**src/rtl/full_st0_phase_seq_pkg.sv**
```systemverilog
// Shared stage types: state encoding, default geometry and field widths.
// No logic; constants and types only.
// No flow control of its own.
package full_st0_phase_seq_pkg;

    localparam int NUM_TAPS_DEF   = 12;
    localparam int PIPE_LAT_DEF   = 5;
    localparam int ERR_PHASES_DEF = 4;

    localparam int TAP_W   = 4;   // tap counter / tap_address width
    localparam int ADDR_W  = 7;   // data memory address width
    localparam int DRN_W   = 4;   // drain counter width
    localparam int PHASE_W = 2;   // error phase width

    typedef enum logic [2:0] {
        ST_IDLE  = 3'd0,
        ST_FWD   = 3'd1,
        ST_DRAIN = 3'd2,
        ST_ERR   = 3'd3,
        ST_UPD   = 3'd4
    } state_t;

endpackage

```
**src/rtl/full_st0_phase_cnt.sv**
```systemverilog
// Loadable wrap counter: counts 0..i_max with enable, wraps to 0, flags terminal count.
// Count updates one cycle after i_en/i_load; o_tc is combinational from the count.
// No backpressure; the owner gates i_en.
module full_st0_phase_cnt #(
    parameter int WIDTH = 4
) (
    input  logic             clk,
    input  logic             reset,
    input  logic             i_load,
    input  logic [WIDTH-1:0] i_load_val,
    input  logic             i_en,
    input  logic [WIDTH-1:0] i_max,
    output logic [WIDTH-1:0] o_count,
    output logic             o_tc
);

    logic [WIDTH-1:0] r_count;

    // Load has priority over counting; wrap back to zero at the terminal value.
    always_ff @(posedge clk) begin
        if (reset) begin
            r_count <= '0;
        end else if (i_load) begin
            r_count <= i_load_val;
        end else if (i_en) begin
            r_count <= (r_count == i_max) ? '0 : r_count + 1'b1;
        end
    end

    assign o_count = r_count;
    assign o_tc    = (r_count == i_max);

endmodule

```
**src/rtl/full_st0_phase_seq.sv**
```systemverilog
// Stage-0 phase sequencer: forward tap sweep, pipeline drain, error collection, tap update sweep.
// Addresses are combinational from state/counters; update_done is registered (first IDLE cycle).
// out_rdy low freezes the forward sweep; the update sweep never stalls.
module full_st0_phase_seq
    import full_st0_phase_seq_pkg::*;
#(
    parameter int NUM_TAPS   = NUM_TAPS_DEF,
    parameter int PIPE_LAT   = PIPE_LAT_DEF,
    parameter int ERR_PHASES = ERR_PHASES_DEF
) (
    input  logic               clk,
    input  logic               reset,
    input  logic               start,
    input  logic [ADDR_W-1:0]  data_base,
    input  logic               out_rdy,
    input  logic               error_valid,
    input  logic               error_last,
    output logic               busy,
    output logic               active,
    output logic               active_start,
    output logic [TAP_W-1:0]   tap_address,
    output logic [ADDR_W-1:0]  data_read_addr,
    output logic [PHASE_W-1:0] error_phase,
    output logic               error_tap_update,
    output logic               update_done
);

    state_t              r_state;
    state_t              w_next;
    logic [ADDR_W-1:0]   r_base;
    logic                r_fwd_first;
    logic                r_update_done;

    logic                w_tap_load, w_tap_en, w_tap_tc;
    logic [TAP_W-1:0]    w_tap_cnt;
    logic                w_drn_load, w_drn_en, w_drn_tc;
    logic [DRN_W-1:0]    w_drn_cnt;
    logic                w_ph_load, w_ph_en, w_ph_tc;
    logic [PHASE_W-1:0]  w_ph_cnt;

    // Shared by the forward and update sweeps; wraps to 0 after the last tap.
    full_st0_phase_cnt #(.WIDTH(TAP_W)) u_tap_cnt (
        .clk        (clk),
        .reset      (reset),
        .i_load     (w_tap_load),
        .i_load_val ('0),
        .i_en       (w_tap_en),
        .i_max      (TAP_W'(NUM_TAPS - 1)),
        .o_count    (w_tap_cnt),
        .o_tc       (w_tap_tc)
    );

    full_st0_phase_cnt #(.WIDTH(DRN_W)) u_drn_cnt (
        .clk        (clk),
        .reset      (reset),
        .i_load     (w_drn_load),
        .i_load_val ('0),
        .i_en       (w_drn_en),
        .i_max      (DRN_W'(PIPE_LAT - 1)),
        .o_count    (w_drn_cnt),
        .o_tc       (w_drn_tc)
    );

    full_st0_phase_cnt #(.WIDTH(PHASE_W)) u_ph_cnt (
        .clk        (clk),
        .reset      (reset),
        .i_load     (w_ph_load),
        .i_load_val ('0),
        .i_en       (w_ph_en),
        .i_max      (PHASE_W'(ERR_PHASES - 1)),
        .o_count    (w_ph_cnt),
        .o_tc       (w_ph_tc)
    );

    // State register; reset wins over any pending start.
    always_ff @(posedge clk) begin
        if (reset) begin
            r_state <= ST_IDLE;
        end else begin
            r_state <= w_next;
        end
    end

    // Base latch and one-cycle flags for active_start and update_done.
    always_ff @(posedge clk) begin
        if (reset) begin
            r_base        <= '0;
            r_fwd_first   <= 1'b0;
            r_update_done <= 1'b0;
        end else begin
            if (r_state == ST_IDLE && start) begin
                r_base <= data_base;
            end
            r_fwd_first   <= (r_state == ST_IDLE) && start;
            r_update_done <= (r_state == ST_UPD) && w_tap_tc;
        end
    end

    // Next-state, counter control and per-state outputs; unowned outputs stay 0.
    always_comb begin
        w_next           = r_state;
        w_tap_load       = 1'b0;
        w_tap_en         = 1'b0;
        w_drn_load       = 1'b0;
        w_drn_en         = 1'b0;
        w_ph_load        = 1'b0;
        w_ph_en          = 1'b0;
        active           = 1'b0;
        active_start     = 1'b0;
        tap_address      = '0;
        data_read_addr   = '0;
        error_phase      = '0;
        error_tap_update = 1'b0;
        case (r_state)
            ST_IDLE: begin
                if (start) begin
                    w_next     = ST_FWD;
                    w_tap_load = 1'b1;
                end
            end
            ST_FWD: begin
                active         = out_rdy;
                active_start   = r_fwd_first;
                tap_address    = w_tap_cnt;
                data_read_addr = r_base + {{(ADDR_W - TAP_W){1'b0}}, w_tap_cnt};
                w_tap_en       = out_rdy;
                if (out_rdy && w_tap_tc) begin
                    w_next     = ST_DRAIN;
                    w_drn_load = 1'b1;
                end
            end
            ST_DRAIN: begin
                w_drn_en = 1'b1;
                if (w_drn_tc) begin
                    w_next    = ST_ERR;
                    w_ph_load = 1'b1;
                end
            end
            ST_ERR: begin
                error_phase = w_ph_cnt;
                w_ph_en     = error_valid;
                if (error_valid && error_last) begin
                    w_next     = ST_UPD;
                    w_tap_load = 1'b1;
                end
            end
            ST_UPD: begin
                error_tap_update = 1'b1;
                tap_address      = w_tap_cnt;
                w_tap_en         = 1'b1;
                if (w_tap_tc) begin
                    w_next = ST_IDLE;
                end
            end
            default: begin
                w_next = ST_IDLE;
            end
        endcase
    end

    assign busy        = (r_state != ST_IDLE);
    assign update_done = r_update_done;

endmodule

```
**config.mk**
```make
export PLATFORM = ihp-sg13g2
export DESIGN_NAME = full_st0_phase_seq
export DESIGN_NICKNAME = d
export VERILOG_FILES = /design/src/rtl/full_st0_phase_seq_pkg.sv /design/src/rtl/full_st0_phase_cnt.sv /design/src/rtl/full_st0_phase_seq.sv
export SDC_FILE = /design/constraint.sdc
export NUM_CORES = 1
export LEC_CHECK = 0
export BUFFER_PORTS_ARGS = -buffer_cell sg13g2_buf_4
export CORE_ASPECT_RATIO = 1.2
export CORE_MARGIN = 35
export CORE_UTILIZATION = 35
export DETAILED_ROUTE_END_ITERATION = 10
export PLACE_DENSITY_LB_ADDON = 0.05
export SYNTH_ARGS = -nofsm -noshare
export SYNTH_HDL_FRONTEND = slang
export SYNTH_SLANG_ARGS = --single-unit
```
**constraint.sdc**
```tcl
create_clock -name clk -period 1.23 [get_ports clk]
set_clock_uncertainty 0.15 [all_clocks]
set_input_delay 0.123 -clock clk [delete_from_list [all_inputs] [get_ports clk]]
set_output_delay 0.123 -clock clk [all_outputs]
set_load 0.01 [all_outputs]
```
==> out/metrics.yaml, run 1 <==
outcome: "finished with violations"
violations_in_the_final_reports: "setup timing"
timing.rr.start: "u_tap_cnt.o_count[0]"
startpoint_type: "register"
initial_utilization_pct: 37.6
ff2ff_setup_slack_ns: 0.06
post-route-cell-area_sq_um: 3660
grt_setup_unrepaired: "true"
drt_pre_antenna_iters: 4
period_needed_ns: 1.42
ctsRootBufferMaster: "buf_4"
synth_seq_area_share_pct: 42.6
ports: 31
clock_transition_at_the_register_clock_pins_on_the_worst_setup_and_hold_paths_after_cts_ns: 0.04
cp_cell_sequence: "a21o_1 > a221oi_1 > or3_2 > a21oi_2 > mux2_1 > buf_4"
gr-total-overflow: 0
synth_area_sq_um: 2530
std_cell_rows: 23
hold_ws_ns: 0.0837
numClockSinks: 22
synthSimpleGateAreaFrac_pct: 29.9
dieArea_sq_um: 24100
worst_max_slew_margin_expressed_relative_to_the_limit_pct: 91.7
cts_max_level: 2
fin_total_pwr_mw: 1.51
via_per_instance_ratio: 5.20
die_h_microns: 163
core_area_sq_um: 6720
tritoncts: "built"
finalWirelength_microns: 6050
xor_and_xnor_fraction_of_the_mapped_netlist_area_pct: 7.47
cp.required_ns: 0.96
grt_max_degree: 9
regToRegEndpoint: "u_tap_cnt.o_count[2]"
layout.cells.most_common: "buf_4"
global_route_wire_length_before_repair_microns: 8960
clock_tree.buffer_depth: 2
timing.hold.worst.start: "start"
layout.cells.most_common_list: "buf_4, nand2_1, buf_1, tiehi, nor2_1"
wire_per_inst_microns: 22.7
drc: 0
synth_comb_area_leader: "simple AND/OR/NAND/NOR gates"
globalRoutemetal4Util_pct: 0
yosys.cell_types.count: 30
worstRegToRegCells: 6
port_buffers: 30
ir_drop_uv: 2910
layout-drive-gt1-share_pct: 24.4
global_route.usage.total_pct: 3.37
critical_path.top_delay_family: "compound AO/OA/AOI/OAI gates"
postPlaceCellArea_sq_um: 3220
timing.final.hold_violations: 0
ys_seq_elements: 22
groute.layer.metal3.usage_pct: 5.10
number_of_antenna_violations_at_the_first_check_in_global_routing: 0
detail-route-antenna-nets: 0
worst_path_largest_cell_delay_ns: 0.21
grt_pass1_vias: 1364
critical_path_buf_inv_count: 1
die_w_microns: 148
fmax_mhz: 702
setup_violations: 4
fanout_violations: 0
cts_made_buffers: 5
setup_crit_path_kind: "reg -> out"
worst_hold_path_type: "in -> reg"
synth_area_leader_cell: "dfrbpq_1"
synth_mux_area_share_pct: 4.31
ys_top_cells_by_area: "dfrbpq_1, nand2_1, a21oi_1, nor2_1, xnor2_1"
critPathArrivalTime_ns: 1.15
insertion_delay_of_the_later_clocked_pin_in_the_worst_skew_pair_ns: 0.20
post_layout_nonfiller_instances: 266
tap_cells: 0
end_kind: "output port"
timing.final.crit_share_pct: 116
initialDrtViolationCount: 93
static_leakage_nw: 211
synth-warning-count: 1
final-max-slew-violation-count: 0
globalplace.congestion: 0.487
synth_cells: 171
areaGrowthSynthToFinish_pct: 44.8
max-cap-violations: 0
nets: 279
post-dp-hpwl_microns: 4830
powerDensity_nw_per_um2: 412
avgSynthCellArea_sq_um: 14.8
synth_compound_area_share_pct: 10.4
timing_worst_slew_pin_value_ns: 0.209
crit_slowest_cell: "or3_2"
placedCellCount: 240
whs_endpoint: "r_fwd_first"
synth.top_cell.area_share_pct: 42.6
antenna_cells_inserted: 0
timing.final.ws_setup_ns: -0.194
grt-busiest-layer: "Metal2"
number_of_vias_in_the_routed_layout: 1382
globalRoutemetal2Util_pct: 8.77
worstHoldPathCells: 4
layout.core_utilization_pct: 54.5
worst-path-max-fanout: 3
[metrics by stage]
| stage | setup TNS (ns) | setup WS, ns |
|---|---|---|
| after floorplan | 0 | 0.0291 |
| after global placement | 0 | 0.0411 |
| after detailed placement | -0.00536 | -0.00536 |
| after CTS | -0.825 | -0.226 |
| after global routing | -1.33 | -0.249 |
| final | -0.700 | -0.194 |
[how the worst max path moves through the flow]
stage / endpoint / slack, ns / depth (start not counted) / start
after global placement: data_read_addr[5] / 0.04 / 6 / r_base[0]
after global routing: data_read_addr[5] / -0.25 / 6 / u_tap_cnt.o_count[0]
after detailed placement: data_read_addr[5] / -0.005 / 6 / r_base[0]
after CTS: data_read_addr[4] / -0.23 / 6 / u_tap_cnt.o_count[0]
final: data_read_addr[5] / -0.19 / 6 / u_tap_cnt.o_count[0]
after floorplan: data_read_addr[5] / 0.03 / 6 / u_tap_cnt.o_count[0]
[cells in the mapped netlist (all sizes together)]
| library cell | count |
|---|---|
| nand2 | 29 |
| dfrbpq | 22 |
| nor2 | 20 |
| a21oi | 18 |
| and2 | 11 |
| inv | 8 |
| xnor2 | 8 |
| nor3 | 7 |
| buf | 6 |
| mux2 | 6 |
| nor2b | 6 |
| xor2 | 5 |
| nand4 | 4 |
| o21ai | 3 |
| a21o | 2 |
| a22oi | 2 |
| and3 | 2 |
| nand2b | 2 |
| nand3 | 2 |
| nor4 | 2 |
| or3 | 2 |
| a221oi | 1 |
| and4 | 1 |
| or2 | 1 |
| tiehi | 1 |
[what timing repair did]
| action | 4_1_cts | 5_1_grt |
|---|---|---|
| gates cloned | 0 | 0 |
| hold buffers | 10 | 0 |
| endpoints found under the setup margin | 15 | 24 |
| pin swaps | 5 | 4 |
| hold endpoints to repair | 11 | 0 |
| setup buffers | 3 | 8 |
| gates resized for setup | 17 | 13 |
[routing by layer]
layer / up-vias / wire [microns]
Metal1: 752 / -
Metal2: 604 / 3380
Metal3: 26 / 2560
Metal4: 0 / 102
Metal5: - / 0
[state kept, by name (all words and copies together), names as in the netlist]
register and count:
u_ph_cnt.o_count 2, r_state 3, u_drn_cnt.o_count 4, u_tap_cnt.o_count 4
r_base 7, r_fwd_first 1, update_done 1
[logic make-up (layout without fill, tap and decap cells)]
| logic type | Yosys count | in the layout |
|---|---|---|
| AOI/OAI and AO/OA | 26 | 26 |
| xor gates and xnor gates | 13 | 13 |
| buffers and inverters | 14 | 88 |
| DFF | 22 | 22 |
| muxes | 6 | 6 |
| other | 1 | 22 |
| and+or+nand+nor | 89 | 89 |
[area by class of cell]
| class | count | area [sq um] |
|---|---|---|
| tie | 22 | 160 |
| clock buffer | 5 | 72.6 |
| fill | 403 | 3060 |
| clock inverter | 2 | 10.9 |
| sequential | 22 | 1090 |
| timing repair buffer | 73 | 922 |
| inverter | 8 | 43.5 |
| multi-input combinational | 134 | 1360 |
[worst register-to-register path: stages (launching register included)]
cell and delay (ns):
dfrbpq_2 0.20, buf_2 0.12, nand2_1 0.08, buf_1 0.08, nor3_1 0.17, mux2_1 0.21
nor2_1 0.05
[report_power, final]
group / internal, mW / switching (mW)
Combinational: 0.0952 / 0.0848
Clock: 0.155 / 0.170
Sequential: 0.991 / 0.00957
Total: 1.24 / 0.265
(Power assumes the default switching activity.)
==> run 2, diff against run 1 <==
--- a/config.mk
+++ b/config.mk
@@ -5,8 +5,9 @@
 export SDC_FILE = /design/constraint.sdc
 export NUM_CORES = 1
 export LEC_CHECK = 0
+export ABC_CLOCK_PERIOD_IN_PS = 1230
 export BUFFER_PORTS_ARGS = -buffer_cell sg13g2_buf_4
-export CORE_ASPECT_RATIO = 1.2
+export CORE_ASPECT_RATIO = 0.7
 export CORE_MARGIN = 35
 export CORE_UTILIZATION = 35
 export DETAILED_ROUTE_END_ITERATION = 10
==> run 2 against run 1 <==
The run still ends with setup timing unresolved. Register-to-register slack lost 0.03 ns. Worst setup slack lost 0.048 ns. Cell area grew 3.5%. Critical path depth unchanged. Utilization grew 0.48 points. Hold slack improved by 0.0029 ns. Critical path type unchanged. Largest cell class unchanged.
==> out/metrics.yaml, run 2 (synthesized netlist as in run 1, its figures left out) <==
detail-route-antenna-nets: 0
worst-path-max-fanout: 3
static_leakage_nw: 218
tritoncts: "built"
timing.final.ws_setup_ns: -0.242
critPathArrivalTime_ns: 1.20
die_w_microns: 172
initialDrtViolationCount: 60
timing.hold.worst.start: "start"
groute.layer.metal3.usage_pct: 5.70
core_area_sq_um: 6890
timing_worst_slew_pin_value_ns: 0.281
setup_violations: 9
globalRoutemetal4Util_pct: 0
max-cap-violations: 0
worst_max_slew_margin_expressed_relative_to_the_limit_pct: 88.8
layout-drive-gt1-share_pct: 25.5
cts_max_level: 2
antenna_cells_inserted: 0
end_kind: "output port"
number_of_antenna_violations_at_the_first_check_in_global_routing: 0
timing.final.hold_violations: 0
initial_utilization_pct: 36.7
final-max-slew-violation-count: 0
grt_max_degree: 9
grt-busiest-layer: "Metal2"
ctsRootBufferMaster: "buf_4"
clock_tree.buffer_depth: 2
crit_slowest_cell: "or3_2"
timing.setup.tns_ns: -1.18
tap_cells: 0
globalRoutemetal2Util_pct: 7.93
worst_hold_path_type: "in -> reg"
startpoint_type: "register"
post-route-cell-area_sq_um: 3790
fmax_mhz: 680
largest_register_ff_count: 7
layout.cells.most_common_list: "buf_4, buf_1, nand2_1, tiehi, dfrbpq_1"
outcome: "finished with violations"
cp.required_ns: 0.96
timing.final.crit_share_pct: 120
grt_setup_unrepaired: "true"
die_h_microns: 141
post-dp-hpwl_microns: 4800
gr-total-overflow: 0
violations_in_the_final_reports: "setup timing"
layout.cells.most_common: "buf_4"
finalWirelength_microns: 6030
post_layout_nonfiller_instances: 274
dieArea_sq_um: 24200
numClockSinks: 22
cp_cell_sequence: "a21o_1 > a221oi_1 > or3_2 > a21oi_2 > mux2_1 > buf_8"
number_of_vias_in_the_routed_layout: 1421
drc: 0
timing.rr.start: "r_state[0]"
ir_drop_uv: 4980
period_needed_ns: 1.47
globalplace.congestion: 0.490
worstSetupStartpoint: "r_base[0]"
ports: 31
nets: 287
fanout_violations: 0
std_cell_rows: 18
insertion_delay_of_the_later_clocked_pin_in_the_worst_skew_pair_ns: 0.19
wire_per_inst_microns: 22.0
grt_pass1_vias: 1449
postPlaceCellArea_sq_um: 3210
powerDensity_nw_per_um2: 398
areaGrowthSynthToFinish_pct: 49.8
via_per_instance_ratio: 5.19
placedCellCount: 239
drt_pre_antenna_iters: 4
clock_transition_at_the_register_clock_pins_on_the_worst_setup_and_hold_paths_after_cts_ns: 0.05
global_route_wire_length_before_repair_microns: 9110
regMostFlops: "r_base"
worst_path_largest_cell_delay_ns: 0.23
layout.core_utilization_pct: 54.9
cts_made_buffers: 5
setup_crit_path_kind: "reg -> out"
port_buffers: 30
global_route.usage.total_pct: 3.35
run 2: changes by cell type in the layout (fill, tap and decap cells not counted), moves of 2 or more:
cell and change:
a21oi_1 -2, buf_2 +2, a21oi_2 +2, buf_1 +5
buf_4 -4, buf_8 +5
run 2: routing by layer:
| metal | wire length [microns] | part of all wire [%] |
|---|---|---|
| Metal2 | 3170 | 52 |
| Metal3 | 2750 | 46 |
| Metal4 | 111 | 1.8 |
| Metal5 | 0 | 0 |
run 2: worst paths after layout:
kind | to | slack, ns | depth (start not counted)
hold reg to reg | r_base[6] | 0.17 | 2
setup / recovery | data_read_addr[5] | -0.24 | 6
hold / removal | r_fwd_first | 0.09 | 4
setup reg to reg | u_tap_cnt.o_count[0] | 0.03 | 10
run 2: report_power, final:
part	internal [mW]	switching (mW)	total [mW]
clock network	0.155	0.160	0.315
logic	0.104	0.0883	0.192
registers	0.991	0.0103	1.00
run 2: worst max-delay path, delay by kind of cell, from the launching register on:
kind / cells / cell delay [ns]
AND/OR/NAND/NOR: 1 / 0.23
buffers and inverters: 1 / 0.09
flip-flops: 1 / 0.20
AO/OA/AOI/OAI: 3 / 0.29
multiplexers: 1 / 0.20
run 2: cell type report:
cell class                      count  area (sq um)
Clock buffer                        5          72.6
Clock inverter                      2          10.9
Fill cell                         400          3100
Inverter                            8          49.0
Multi-Input combinational cell    134          1370
Sequential cell                    22          1090
Tie cell                           22           160
Timing Repair Buffer               81          1040
run 2: per-stage QoR:
step | total power, mW | worst slack, ns | hold WS (ns)
2_1_floorplan | 1.09 | 0.0291 | 0.0311
3_3_place_gp | 1.15 | 0.0153 | 0.142
3_5_place_dp | 1.15 | -0.0359 | 0.144
4_1_cts | 1.51 | -0.238 | 0.116
5_1_grt | 1.57 | -0.316 | 0.0952
6_report | 1.51 | -0.242 | 0.0866
run 2: what timing repair did:
item                                   4_1_cts  5_1_grt
pin swaps                                    4        8
setup endpoints to repair                   14       20
endpoints found under the hold margin        9        0
hold buffers                                10        0
gates resized for setup                     12       28
setup buffers                               15       10
==> run 3, diff against run 2 <==
--- a/config.mk
+++ b/config.mk
@@ -7,9 +7,8 @@
 export LEC_CHECK = 0
 export ABC_CLOCK_PERIOD_IN_PS = 1230
 export BUFFER_PORTS_ARGS = -buffer_cell sg13g2_buf_4
-export CORE_ASPECT_RATIO = 0.7
 export CORE_MARGIN = 35
-export CORE_UTILIZATION = 35
+export CORE_UTILIZATION = 50
 export DETAILED_ROUTE_END_ITERATION = 10
 export PLACE_DENSITY_LB_ADDON = 0.05
 export SYNTH_ARGS = -nofsm -noshare
==> run 3 against run 2 <==
Clock-buffer cell count is the same. Non-clock buffer count fell by 4. The flow still finishes with violations (setup timing). Critical path depth did not move. Total power is 0.79% higher. First-iteration DRC count increased by 130%. Critical endpoint unchanged. Critical path type unchanged. Register-to-register slack worse by 0.05 ns. Utilization increased by 22 points. Global-route usage increased by 0.63 points.
==> out/metrics.yaml, run 3 (synthesized netlist as in run 1, its figures left out) <==
tritoncts: "built"
worst_max_slew_margin_expressed_relative_to_the_limit_pct: 88.0
globalplace.congestion: 0.501
number_of_vias_in_the_routed_layout: 1422
period_needed_ns: 1.45
placedCellCount: 234
post-dp-hpwl_microns: 4530
worst_hold_path_type: "in -> reg"
antenna_cells_inserted: 0
gr-total-overflow: 0
detail-route-antenna-nets: 0
std_cell_rows: 18
layout.cells.most_common: "buf_4"
cts_max_level: 2
layout-drive-gt1-share_pct: 25.6
cts_made_buffers: 5
core_area_sq_um: 4830
postPlaceCellArea_sq_um: 3160
hold_ws_ns: 0.0773
global_route.usage.total_pct: 3.98
die_w_microns: 141
max-cap-violations: 0
fanout_violations: 0
end_kind: "output port"
fin_total_pwr_mw: 1.52
ports: 31
tap_cells: 0
wl_metal3_microns: 2550
die_h_microns: 141
global_route_wire_length_before_repair_microns: 8800
areaGrowthSynthToFinish_pct: 48.0
grt_max_degree: 9
drc: 0
timing.rr.start: "u_tap_cnt.o_count[0]"
timing.final.crit_share_pct: 118
drt-metal2-wl_microns: 3380
numClockSinks: 22
clock_tree.buffer_depth: 2
layout.cells.most_common_list: "buf_4, buf_1, nand2_1, tiehi, nor2_1"
ctsRootBufferMaster: "buf_4"
largest_register_ff_count: 7
post-route-cell-area_sq_um: 3740
startpoint_type: "register"
initial_utilization_pct: 52.3
post_layout_nonfiller_instances: 270
via_per_instance_ratio: 5.27
grt_setup_unrepaired: "true"
regMostFlops: "r_base"
regToRegEndpoint: "r_state[0]"
worst-path-max-fanout: 3
finalWirelength_microns: 6120
worstRegToRegCells: 7
timing.final.ws_setup_ns: -0.224
ir_drop_uv: 7400
nets: 283
clock_transition_at_the_register_clock_pins_on_the_worst_setup_and_hold_paths_after_cts_ns: 0.04
wire_per_inst_microns: 22.7
worstHoldPathCells: 4
setup_crit_path_kind: "reg -> out"
setup_violations: 9
ff2ff_setup_slack_ns: -0.02
static_leakage_nw: 98.4
number_of_antenna_violations_at_the_first_check_in_global_routing: 0
port_buffers: 30
drt_pre_antenna_iters: 4
insertion_delay_of_the_later_clocked_pin_in_the_worst_skew_pair_ns: 0.19
cp.required_ns: 0.96
fmax_mhz: 688
critPathArrivalTime_ns: 1.18
layout.core_utilization_pct: 77.4
filler_cell_count: 204
powerDensity_nw_per_um2: 407
whs_endpoint: "r_fwd_first"
violations_in_the_final_reports: "setup timing"
timing.hold.worst.start: "start"
timing_worst_slew_pin_value_ns: 0.301
initialDrtViolationCount: 136
timing.final.hold_violations: 0
outcome: "finished with violations"
amount_of_wire_on_metal4_after_detailed_routing_microns: 189
grt_pass1_vias: 1406
final-max-slew-violation-count: 0
dieArea_sq_um: 19900
run 3: how the worst max path moves through the flow:
stage,startpoint,endpoint,slack (ns)
2_1_floorplan,u_tap_cnt.o_count[0],data_read_addr[5],0.03
3_3_place_gp,r_base[0],data_read_addr[5],0.04
3_5_place_dp,r_base[0],data_read_addr[5],0.004
4_1_cts,r_base[0],data_read_addr[5],-0.22
5_1_grt,r_base[0],data_read_addr[5],-0.29
6_report,u_tap_cnt.o_count[1],data_read_addr[5],-0.22
run 3: per-stage QoR:
step | setup TNS [ns] | setup slack, ns
2_1_floorplan | 0 | 0.0291
3_3_place_gp | 0 | 0.0382
3_5_place_dp | 0 | 0.00398
4_1_cts | -0.798 | -0.215
5_1_grt | -2.09 | -0.293
6_report | -0.981 | -0.224
run 3: layer usage:
layer | GRT usage (%) | up-vias | share of wire, %
Metal5 | 0 | - | 0
Metal3 | 6.15 | 42 | 42
Metal1 | - | 762 | -
Metal4 | 0 | 0 | 3.1
Metal2 | 10.2 | 618 | 55
run 3: repair_timing:
item,4_1_cts,5_1_grt
setup buffers,8,12
hold endpoints to repair,9,0
hold buffers,10,0
pin swaps,1,12
resized for setup,19,19
endpoints found under the setup margin,13,23
run 3: power breakdown:
group          total (mW)  switching (mW)  internal (mW)
clock               0.323           0.168          0.155
sequential           1.00         0.00935          0.991
combinational       0.197          0.0937          0.104
total                1.52           0.271           1.25
run 3: worst max-delay path: stages, from the launching register on:
cell	delay (ns)
dfrbpq_1	0.20
and3_1	0.15
a221oi_1	0.06
or3_2	0.23
a21oi_2	0.09
mux2_1	0.18
buf_4	0.08
run 3: cell type report:
class	count	area (sq um)	area share, %
Tie cell	22	160	4.27
Clock buffer	5	72.6	1.94
Multi-Input combinational cell	134	1390	37.3
Sequential cell	22	1090	29.1
Clock inverter	2	10.9	0.291
Timing Repair Buffer	77	973	26.0
Inverter	8	43.5	1.16
